### config.mk
export PLATFORM = ihp-sg13g2
export DESIGN_NAME = free_list
export DESIGN_NICKNAME = d
export VERILOG_FILES = /design/src/rtl/free_list.sv
export SDC_FILE = /design/constraint.sdc
export NUM_CORES = 1
export LEC_CHECK = 0
export BUFFER_PORTS_ARGS = -buffer_cell sg13g2_buf_2
export CORE_MARGIN = 30
export CORE_UTILIZATION = 35
export CTS_BUF_LIST = sg13g2_buf_8
export CTS_CLUSTER_SIZE = 7
export DETAILED_ROUTE_END_ITERATION = 7
export PLACE_DENSITY = 0.57
export SKIP_CTS_REPAIR_TIMING = 1
export SYNTH_ARGS = -nofsm -noshare
export SYNTH_HDL_FRONTEND = slang
export SYNTH_SLANG_ARGS = --single-unit
### constraint.sdc
create_clock -name clock -period 3.3 [get_ports clock]
set_clock_uncertainty 0.15 [all_clocks]
set_input_delay 0.33 -clock clock [delete_from_list [all_inputs] [get_ports clock]]
set_output_delay 0.33 -clock clock [all_outputs]
set_load 0.02 [all_outputs]
### src/rtl/free_list.sv
// free_list: circular FIFO of free physical register tags feeding the rename map table.
//   clock            system clock
//   reset            asynchronous active-low reset; restores the identity-mapped full list
//   en               global stall; when low all state holds
//   dispatch_en      consume NUM_SUPER tags this cycle (ignored while free_hazard)
//   ROB_idx          ROB slot of each dispatching lane; receives a head snapshot
//   retire_en        per-lane retire valid
//   retire_Told_idx  tags returned to the tail
//   rollback_en      restore head from the snapshot at ROB_rollback_idx
//   ROB_rollback_idx ROB slot of the mispredicted branch
//   FL_T_idx         next free tags; lane i is the entry at head+i
//   free_hazard      fewer than NUM_SUPER tags available
//   free_count       number of free tags (0..DEPTH)
module free_list #(
    parameter int NUM_PR    = 64,
    parameter int NUM_ARCH  = 32,
    parameter int NUM_SUPER = 2,
    parameter int NUM_ROB   = 32,
    parameter int DEPTH     = NUM_PR - NUM_ARCH,
    localparam int TW = $clog2(NUM_PR),
    localparam int RW = $clog2(NUM_ROB),
    localparam int IW = $clog2(DEPTH),
    localparam int PW = IW + 1,
    localparam int CW = $clog2(DEPTH) + 1
) (
    input  logic                          clock,
    input  logic                          reset,
    input  logic                          en,
    input  logic                          dispatch_en,
    input  logic [NUM_SUPER-1:0][RW-1:0]  ROB_idx,
    input  logic [NUM_SUPER-1:0]          retire_en,
    input  logic [NUM_SUPER-1:0][TW-1:0]  retire_Told_idx,
    input  logic                          rollback_en,
    input  logic [RW-1:0]                 ROB_rollback_idx,
    output logic [NUM_SUPER-1:0][TW-1:0]  FL_T_idx,
    output logic                          free_hazard,
    output logic [CW-1:0]                 free_count
);

    logic [TW-1:0] fifo [DEPTH];
    logic [PW-1:0] snap_head [NUM_ROB];
    logic [PW-1:0] head, tail, tail_nxt;
    logic [PW-1:0] rd_ptr [NUM_SUPER];
    logic [PW-1:0] wr_ptr [NUM_SUPER];
    logic          do_dispatch;

    // Pointers carry a wrap bit in the MSB; advancing past DEPTH-1 folds the index and flips it.
    function automatic logic [PW-1:0] adv(input logic [PW-1:0] p, input int n);
        int s;
        s = int'(p[IW-1:0]) + n;
        return (s >= DEPTH) ? {~p[IW], IW'(s - DEPTH)} : {p[IW], IW'(s)};
    endfunction

    always_comb begin
        int diff;
        diff = int'(tail[IW-1:0]) - int'(head[IW-1:0]) + ((tail[IW] != head[IW]) ? DEPTH : 0);
        free_count = CW'(diff);
        free_hazard = free_count < CW'(NUM_SUPER);
        for (int i = 0; i < NUM_SUPER; i++) begin
            rd_ptr[i] = adv(head, i);
            FL_T_idx[i] = fifo[rd_ptr[i][IW-1:0]];
        end
    end

    // Retiring lanes are packed onto consecutive tail slots, skipping disabled lanes.
    always_comb begin
        int c;
        c = 0;
        for (int k = 0; k < NUM_SUPER; k++) begin
            wr_ptr[k] = adv(tail, c);
            c = c + (retire_en[k] ? 1 : 0);
        end
        tail_nxt = adv(tail, c);
    end

    assign do_dispatch = dispatch_en && !rollback_en && !free_hazard;

    always_ff @(posedge clock or negedge reset) begin
        if (!reset) begin
            for (int i = 0; i < DEPTH; i++)
                fifo[i] <= TW'(NUM_ARCH + i);
            for (int i = 0; i < NUM_ROB; i++)
                snap_head[i] <= '0;
            head <= '0;
            tail <= {1'b1, {IW{1'b0}}};
        end else if (en) begin
            for (int k = 0; k < NUM_SUPER; k++)
                if (retire_en[k])
                    fifo[wr_ptr[k][IW-1:0]] <= retire_Told_idx[k];
            tail <= tail_nxt;
            if (rollback_en)
                head <= snap_head[ROB_rollback_idx];
            else if (do_dispatch) begin
                head <= adv(head, NUM_SUPER);
                // Each lane records the head as it stands once its own tag is taken.
                for (int j = 0; j < NUM_SUPER; j++)
                    snap_head[ROB_idx[j]] <= adv(head, j + 1);
            end
        end
    end

endmodule

==> results.py, run 1 <==
metrics = {
    "global_routing": {
        "antenna_found_initial": 2,
        "grt_overflow": 0,
        "use_metal2": 0.2004,
        "grt_busiest_layer": "Metal2",
        "grt_pass1_wl_mm": 186.6,
        "grt_pass1_vias": 24390,
        "grt_max_degree": 17,
        "grt_use_metal4": 0.003931,
        "grt_util_metal3": 0.1520,
        "grt_use_total": 0.08815,
    },
    "clock_network": {
        "cts.sinks": 396,
        "clock_latency_ns": 0.38,
        "cts_buffer_depth": 3,
        "cts_tree": "built",
        "cts_root_buffer": "buf_8",
        "numCtsBuffers": 74,
        "cts.clk_slew.worst_paths_ns": 0.03,
        "htreeDepth": 4,
    },
    "drt": {
        "ant_nets": 0,
        "first_pass_iters": 4,
        "viasPerCell": 7.671,
        "drtIter0Drc": 2065,
        "drc": 0,
        "wl_mm": 128.6,
        "wl_per_cell_um": 40.19,
        "via_count": 24556,
    },
    "pwr": {
        "power.density_nw_per_um2": 387.2,
        "power_uw": 19170,
        "ir_drop_v": 0.01557,
        "p_leak_uw": 5.576,
    },
    "min_path": {
        "hold_class": "in2async",
    },
    "timing": {
        "hold_ws_ns": 0.04880,
        "maxSlewHeadroom": 0.7616,
        "fin_setup_tns_ns": 0,
        "grt_setup_unrepaired": "false",
        "min_period_over_period": 0.9307,
        "setup-violations-final": 0,
        "drv_fanout": 1,
        "hold_violations": 0,
        "fmax_ghz": 0.3256,
        "maxSlewViolCount": 0,
        "worst_pin_slew_ns": 0.5978,
        "period_needed_ns": 3.071,
    },
    "floorplanning": {
        "coreArea_um2": 135300,
        "die_h_um": 429.8,
        "num_io_pins": 53,
        "dieArea_um2": 184800,
        "start_util": 0.3537,
        "tapCellCount": 0,
        "fp.dieW_um": 429.8,
        "rows": 97,
    },
    "setup_path": {
        "r2r_slack_ns": 0.69,
        "crit_required_ns": 2.82,
        "arrival_ns": 2.59,
        "r2r-end": "snap_head[26]",
        "path_class": "reg2out",
        "end_kind": "output port",
        "r2r_cells": 9,
        "r2r-start": "head[0]",
        "start_kind": "flip-flop",
        "cp_max_fo": 8,
    },
    "logic_synthesis": {
        "synth_cell_types": 34,
        "synth_top_cell_area_share": 0.4054,
        "synth_seq_cells": 396,
        "avgSynthCellArea_um2": 15.38,
        "yosysWarningCount": 1,
        "ys_seq_area_frac": 0.4054,
        "syn_nets": 3147,
        "synth_area_leaders": "dfrbpq_1 (41%), mux4_1 (13%), a22oi_1 (11%), o21ai_1 (5.7%), inv_1 (4.9%)",
        "synth_top_area_cell": "dfrbpq_1",
        "synth_area_um2": 47870,
        "syn_inst": 3113,
        "synth_ff_type": "dfrbpq_1",
    },
    "outcome": {
        "violations": "fanout limit",
        "status": "finished, violations left",
    },
    "place": {
        "hpwl_mm": 99.64,
        "gp_congestion": 0.5013,
        "portBuffers": 52,
        "postPlaceCellArea_um2": 47560,
    },
    "layout": {
        "layout-drive-gt1-share": 0.05280,
        "n_antenna_cell": 0,
        "post-route-util": 0.3658,
        "final_cell_area_um2": 49500,
        "area_delta_synth_final_pct": 3.407,
        "fillerInstances": 8687,
        "fin_nets": 3227,
    },
    "flow_run": {
        "maxCapViolCount": 0,
    },
}
[per-layer routing]
layer | vias to the layer above | share of wire | wire [um]
Metal2 | 11911 | 0.45 | 58340
Metal5 | - | 0.0044 | 560
Metal3 | 1050 | 0.48 | 61470
Metal4 | 44 | 0.064 | 8271
Metal1 | 11551 | - | -
[synthesized netlist by cell type, types with 11 or more instances]
master    number
a21oi_1       44
a221oi_1      11
a22oi_1      502
buf_1        311
buf_2         91
buf_4         11
buf_8         12
dfrbpq_1     396
inv_1        429
mux2_1        18
mux4_1       167
nand2_1      300
nand2b_1      20
nand3_1      113
nand3b_1      14
nand4_1       81
nor2_1       154
nor2b_1       26
nor3_1        14
o21ai_1      301
or2_1         18
or4_1         24
xnor2_1       18
[cells by family after synthesis]
kind of cell              count (synthesis)  synth area share
AOI/OAI and AO/OA                       864            0.1841
buffers and inverters                   858            0.1239
and+or+nand+nor                         785            0.1392
DFF                                     396            0.4054
muxes                                   185            0.1398
xor gates and xnor gates                 25          0.007583
[cells in the final DEF, fill, tap and decap left out, drive strengths merged]
cell         Yosys  layout
buf            426     510
a22oi          502     502
inv            432     435
dfrbpq         396     396
o21ai          301     301
nand2          300     300
mux4           167     167
nor2           160     160
nand3          113     113
nand4           81      81
a21oi           44      44
nor2b           26      26
or4             24      24
nand2b          22      22
xnor2           18      18
or2             18      18
mux2            18      18
nor3            14      14
nand3b          14      14
a221oi          11      11
and2             9       9
xor2             7       7
a21o             6       6
or3              1       1
nor4             1       1
and3             1       1
and4             1       1
dlygate4sd3      0       1
[per-stage QoR]
step | cells | setup WS, ns
2_1_floorplan | 3113 | 1.369
3_3_place_gp | 3116 | 0.6569
3_5_place_dp | 3116 | 0.6289
4_1_cts | 3200 | 0.1859
5_1_grt | 3201 | 0.03738
6_report | 3201 | 0.2285
[registers in the layout (all words and copies together), names as in the netlist]
| name | flops |
|---|---|
| fifo | 192 |
| snap_head | 192 |
| head | 6 |
| tail | 6 |
[worst max-delay path: stages, from the launching register on]
cell      delay (ns)
dfrbpq_1        0.25
buf_1           0.25
buf_1           0.30
buf_1           0.47
mux4_1          0.36
mux4_1          0.25
mux2_1          0.21
buf_2           0.13
[where the power goes]
group,internal (uW),switching (uW)
Clock,1810,1370
Sequential,8740,730
Combinational,2600,3910
[final cells by class]
| type | count | area, um^2 | area share |
|---|---|---|---|
| Clock inverter | 3 | 16.33 | 0.0003299 |
| Clock buffer | 81 | 1911 | 0.03859 |
| Inverter | 432 | 2357 | 0.04761 |
| Sequential cell | 396 | 19400 | 0.3919 |
| Timing Repair Buffer | 430 | 3275 | 0.06616 |
| Multi-Input combinational cell | 1859 | 22550 | 0.4554 |
[worst max-delay path by stage]
stage | from | end | slack [ns]
finish | head[0] | FL_T_idx[2] | 0.23
global route | head[2] | free_hazard | 0.04
CTS | head[0] | FL_T_idx[2] | 0.19
detailed placement | head[0] | FL_T_idx[2] | 0.63
global placement | head[0] | FL_T_idx[11] | 0.66
floorplan | head[0] | FL_T_idx[5] | 1.37
No activity file was read; power rests on OpenSTA's default activity.
==> run 2: changes to the inputs <==
Clock period 3.3 ns to 3.13 ns, I/O delays scaled along.
==> results.py, run 2 (synthesized netlist as in run 1, its figures left out) <==
metrics = {
    "outcome": {
        "status": "finished, violations left",
        "violations": "fanout limit",
    },
    "setup_path": {
        "arrival_ns": 2.46,
        "end_kind": "output port",
        "start_kind": "flip-flop",
        "path_class": "reg2out",
        "critPathMaxStageDelay_ns": 0.32,
        "crit_required_ns": 2.67,
        "crit_chain": "buf_1 > buf_1 > buf_1 > mux4_1 > nand2_1 > o21ai_1 > a221oi_1 > nand2_1 > o21ai_1 > buf_2",
        "slowest_stage": "mux4_1",
        "worst-path-buf-inv": 4,
        "cp_max_fo": 8,
        "cp_top_family": "buffers and inverters",
        "crit_top_cell": "buf_1",
    },
    "floorplanning": {
        "coreArea_um2": 135300,
        "start_util": 0.3537,
        "die_h_um": 429.8,
        "num_io_pins": 53,
        "rows": 97,
        "fp.dieW_um": 429.8,
        "tapCellCount": 0,
        "dieArea_um2": 184800,
    },
    "layout": {
        "layout_top_registers": "fifo: 192 flops, snap_head: 192 flops",
        "post-route-util": 0.3678,
        "area_delta_synth_final_pct": 3.968,
        "layout_common_cells": "a22oi_1 (502), inv_1 (430), dfrbpq_1 (396)",
        "n_antenna_cell": 0,
        "layout-drive-gt1-share": 0.05192,
        "final_cell_area_um2": 49770,
        "final_common_cell": "a22oi_1",
        "fin_nets": 3263,
    },
    "clock_network": {
        "cts_root_buffer": "buf_8",
        "cts.sinks": 396,
        "numCtsBuffers": 74,
        "clock_latency_ns": 0.38,
        "cts_tree": "built",
        "htreeDepth": 4,
        "cts.clk_slew.worst_paths_ns": 0.03,
        "cts_buffer_depth": 3,
    },
    "place": {
        "hpwl_mm": 100.8,
        "gp_congestion": 0.5111,
        "portBuffers": 52,
        "postPlaceCellArea_um2": 47780,
    },
    "global_routing": {
        "grt_pass1_vias": 24562,
        "grt_overflow": 0,
        "grt_use_total": 0.08872,
        "grt_pass1_wl_mm": 188.3,
        "antenna_found_initial": 0,
        "grt_max_degree": 17,
    },
    "drt": {
        "drt-metal2-wl_mm": 59.92,
        "wl_per_cell_um": 39.86,
        "ant_nets": 0,
        "drtIter0Drc": 1892,
        "viasPerCell": 7.630,
        "drc": 0,
        "metal4_length_mm": 6.583,
        "first_pass_iters": 5,
        "wl_metal3_mm": 62.19,
        "wl_mm": 129.0,
        "via_count": 24691,
    },
    "timing": {
        "worst_pin_slew_ns": 0.6186,
        "hold_violations": 0,
        "maxSlewViolCount": 0,
        "period_needed_ns": 2.925,
        "drv_fanout": 1,
        "maxSlewHeadroom": 0.7533,
        "setup-violations-final": 0,
        "grt_setup_unrepaired": "false",
        "min_period_over_period": 0.9345,
        "fin_setup_tns_ns": 0,
        "fmax_ghz": 0.3419,
    },
    "min_path": {
        "hold_class": "in2reg",
    },
    "pwr": {
        "power_uw": 20260,
        "ir_drop_v": 0.01097,
        "power.density_nw_per_um2": 407.0,
        "p_leak_uw": 5.554,
    },
    "flow_run": {
        "maxCapViolCount": 0,
    },
}
-- run 2: layer usage --
| metal | vias up | global-route usage | part of all wire |
|---|---|---|---|
| Metal5 | - | 0 | 0.0022 |
| Metal4 | 32 | 0.002349 | 0.051 |
| Metal3 | 963 | 0.1546 | 0.48 |
| Metal2 | 12041 | 0.2021 | 0.46 |
| Metal1 | 11655 | - | - |
-- run 2: through the flow --
| step | setup slack, ns | std cells | hold WS [ns] |
|---|---|---|---|
| 4_1_cts | 0.04028 | 3230 | -0.03190 |
| 2_1_floorplan | 1.216 | 3113 | 0.1130 |
| 3_3_place_gp | 0.4710 | 3147 | 0.1275 |
| 6_report | 0.2050 | 3236 | 0.08263 |
| 5_1_grt | 0.02267 | 3236 | 0.003973 |
| 3_5_place_dp | 0.4758 | 3147 | 0.1263 |
-- run 2: final timing paths --
check / from / endpoint / slack, ns / cells past startpoint
setup / recovery: head[0] / FL_T_idx[9] / 0.20 / 10
hold / removal: retire_Told_idx[7] / fifo[67] / 0.08 / 3
setup reg to reg: head[2] / snap_head[4] / 0.57 / 11
hold reg to reg: snap_head[184] / snap_head[184] / 0.14 / 2
max in group asynchronous: reset / fifo[46] / 1.71 / 5
min in group asynchronous: reset / fifo[183] / 0.28 / 2
-- run 2: power breakdown --
group / switching [uW] / internal [uW]
clock network: 1440 / 1900
logic: 4120 / 2770
registers: 802 / 9220
total: 6360 / 13900
-- run 2: worst register-to-register path, stage by stage (launching register included) --
cell and delay (ns):
dfrbpq_1 0.25, nand2b_2 0.16, and2_1 0.10, a221oi_1 0.30
mux2_1 0.24, nand4_1 0.08, buf_1 0.14, buf_1 0.19
buf_1 0.21, buf_1 0.20, nand3_1 0.26, a22oi_1 0.14
-- run 2: final cells by class --
class                           count  area [um^2]
Multi-Input combinational cell   1859        22550
Timing Repair Buffer              466         3547
Clock buffer                       81         1911
Sequential cell                   396        19400
Inverter                          432         2357
Fill cell                        8699        85570
Clock inverter                      2        12.70
==> run 3: changes to the inputs <==
Settings changed: PLACE_DENSITY 0.57 to 0.47.
==> results.py, run 3 (synthesized netlist as in run 1, its figures left out) <==
metrics = {
    "layout": {
        "fin_nets": 3266,
        "n_antenna_cell": 0,
        "layout_top_registers": "fifo: 192 flops, snap_head: 192 flops",
        "multi_input_area_um2": 22550,
        "area_delta_synth_final_pct": 4.093,
        "fillerInstances": 8725,
        "final-seq-area_um2": 19400,
        "final_common_cell": "a22oi_1",
        "layout-drive-gt1-share": 0.05370,
        "layout_common_cells": "a22oi_1 (502), inv_1 (432), dfrbpq_1 (396)",
    },
    "clock_network": {
        "cts_buffer_depth": 3,
        "cts_root_buffer": "buf_8",
        "numCtsBuffers": 74,
        "htreeDepth": 4,
        "cts_tree": "built",
        "cts.clk_slew.worst_paths_ns": 0.03,
        "clock_latency_ns": 0.37,
        "cts.sinks": 396,
    },
    "drt": {
        "drtIter0Drc": 1804,
        "wl_per_cell_um": 42.71,
        "drc": 0,
        "ant_nets": 0,
        "via_count": 24853,
        "first_pass_iters": 5,
        "viasPerCell": 7.671,
        "wl_mm": 138.4,
    },
    "floorplanning": {
        "rows": 97,
        "coreArea_um2": 135300,
        "tapCellCount": 0,
        "fp.dieW_um": 429.8,
        "num_io_pins": 53,
        "die_h_um": 429.8,
        "start_util": 0.3537,
        "dieArea_um2": 184800,
    },
    "setup_path": {
        "start_kind": "flip-flop",
        "cp_max_fo": 7,
        "crit_required_ns": 2.67,
        "crit_chain": "inv_1 > buf_2 > buf_1 > buf_1 > mux4_1 > mux2_1 > o21ai_1 > o21ai_1 > buf_2",
        "end_kind": "output port",
        "arrival_ns": 2.45,
        "r2r-start": "tail[0]",
        "r2r-end": "fifo[158]",
        "critPathMaxStageDelay_ns": 0.29,
        "slowest_stage": "mux4_1",
        "r2r_cells": 7,
        "r2r_slack_ns": 0.61,
        "path_class": "reg2out",
    },
    "pwr": {
        "p_comb_frac": 0.343,
        "swShare": 0.3153,
        "p_sw_uw": 6406,
        "ir_drop_v": 0.009080,
        "power.density_nw_per_um2": 407.7,
        "clkPwrFrac": 0.165,
        "p_leak_uw": 5.547,
        "internal-power_uw": 13910,
        "p_seq_frac": 0.492,
    },
    "global_routing": {
        "grt_pass1_wl_mm": 200.0,
        "antenna_found_initial": 0,
        "grt_overflow": 0,
        "grt_pass1_vias": 24925,
        "grt_max_degree": 17,
        "grt_use_total": 0.09555,
    },
    "timing": {
        "fin_setup_tns_ns": 0,
        "grt_setup_unrepaired": "false",
        "drv_fanout": 1,
        "fmax_ghz": 0.3431,
        "hold_violations": 0,
        "min_period_over_period": 0.9312,
        "hold_ws_ns": 0.05391,
        "worst_pin_slew_ns": 0.5949,
        "period_needed_ns": 2.915,
        "maxSlewHeadroom": 0.7627,
        "setup-violations-final": 0,
        "maxSlewViolCount": 0,
    },
    "min_path": {
        "min_to": "fifo[79]",
        "hold_class": "in2reg",
        "whs_path_depth": 2,
        "hp-start": "en",
    },
    "place": {
        "gp_congestion": 0.5408,
        "portBuffers": 52,
        "hpwl_mm": 108.5,
    },
    "outcome": {
        "status": "finished, violations left",
        "violations": "fanout limit",
    },
    "flow_run": {
        "maxCapViolCount": 0,
    },
}
## run 3: critical path: cells and delay by family, from the launching register on
family | cells | cell delay (ns)
AOI/OAI and AO/OA | 2 | 0.33
buffers and inverters | 5 | 1.08
DFF | 1 | 0.23
muxes | 2 | 0.43
## run 3: how the worst max path moves through the flow
stage / cells past startpoint / from / to / slack [ns]
after detailed placement: 9 / head[2] / FL_T_idx[6] / 0.51
after CTS: 9 / head[2] / FL_T_idx[6] / 0.06
final: 9 / head[1] / FL_T_idx[7] / 0.22
after global routing: 10 / head[1] / FL_T_idx[11] / 0.01
after floorplan: 6 / head[0] / FL_T_idx[5] / 1.22
after global placement: 9 / head[2] / FL_T_idx[6] / 0.49
## run 3: metal layers
metal,vias to the layer above,part of all wire,track usage,wire length (um)
Metal2,12203,0.49,0.2301,67450
Metal4,19,0.055,0.003389,7582
Metal3,996,0.46,0.1554,63070
Metal5,-,0.0021,0.0004040,287
Metal1,11635,-,-,-
## run 3: power groups by stage
stage               logic, uW  clock network, uW  registers [uW]
finish                   6970               3360            9990
global route             7560               3580           10100
CTS                      6920               3370            9990
detailed placement       6890                  0           10000
global placement         6830                  0           10000
floorplan                4740                  0            9700
## run 3: cell type report
cell class | instances | share of cell area
Inverter | 432 | 0.04730
Clock inverter | 3 | 0.0003277
Clock buffer | 81 | 0.03834
Multi-Input combinational cell | 1859 | 0.4524
Timing Repair Buffer | 469 | 0.07231
Sequential cell | 396 | 0.3893
## run 3: metrics by stage
step / instance area (um^2) / setup WS [ns] / total power [uW] / instances / utilization
floorplan: 47870 / 1.216 / 14440 / 3113 / -
global placement: 47880 / 0.4908 / 16850 / 3153 / 0.3538
detailed placement: 47880 / 0.5122 / 16930 / 3153 / 0.3538
CTS: 49810 / 0.06010 / 20280 / 3237 / 0.3680
global route: 49830 / 0.01436 / 21280 / 3240 / 0.3682
finish: 49830 / 0.2155 / 20320 / 3240 / 0.3682
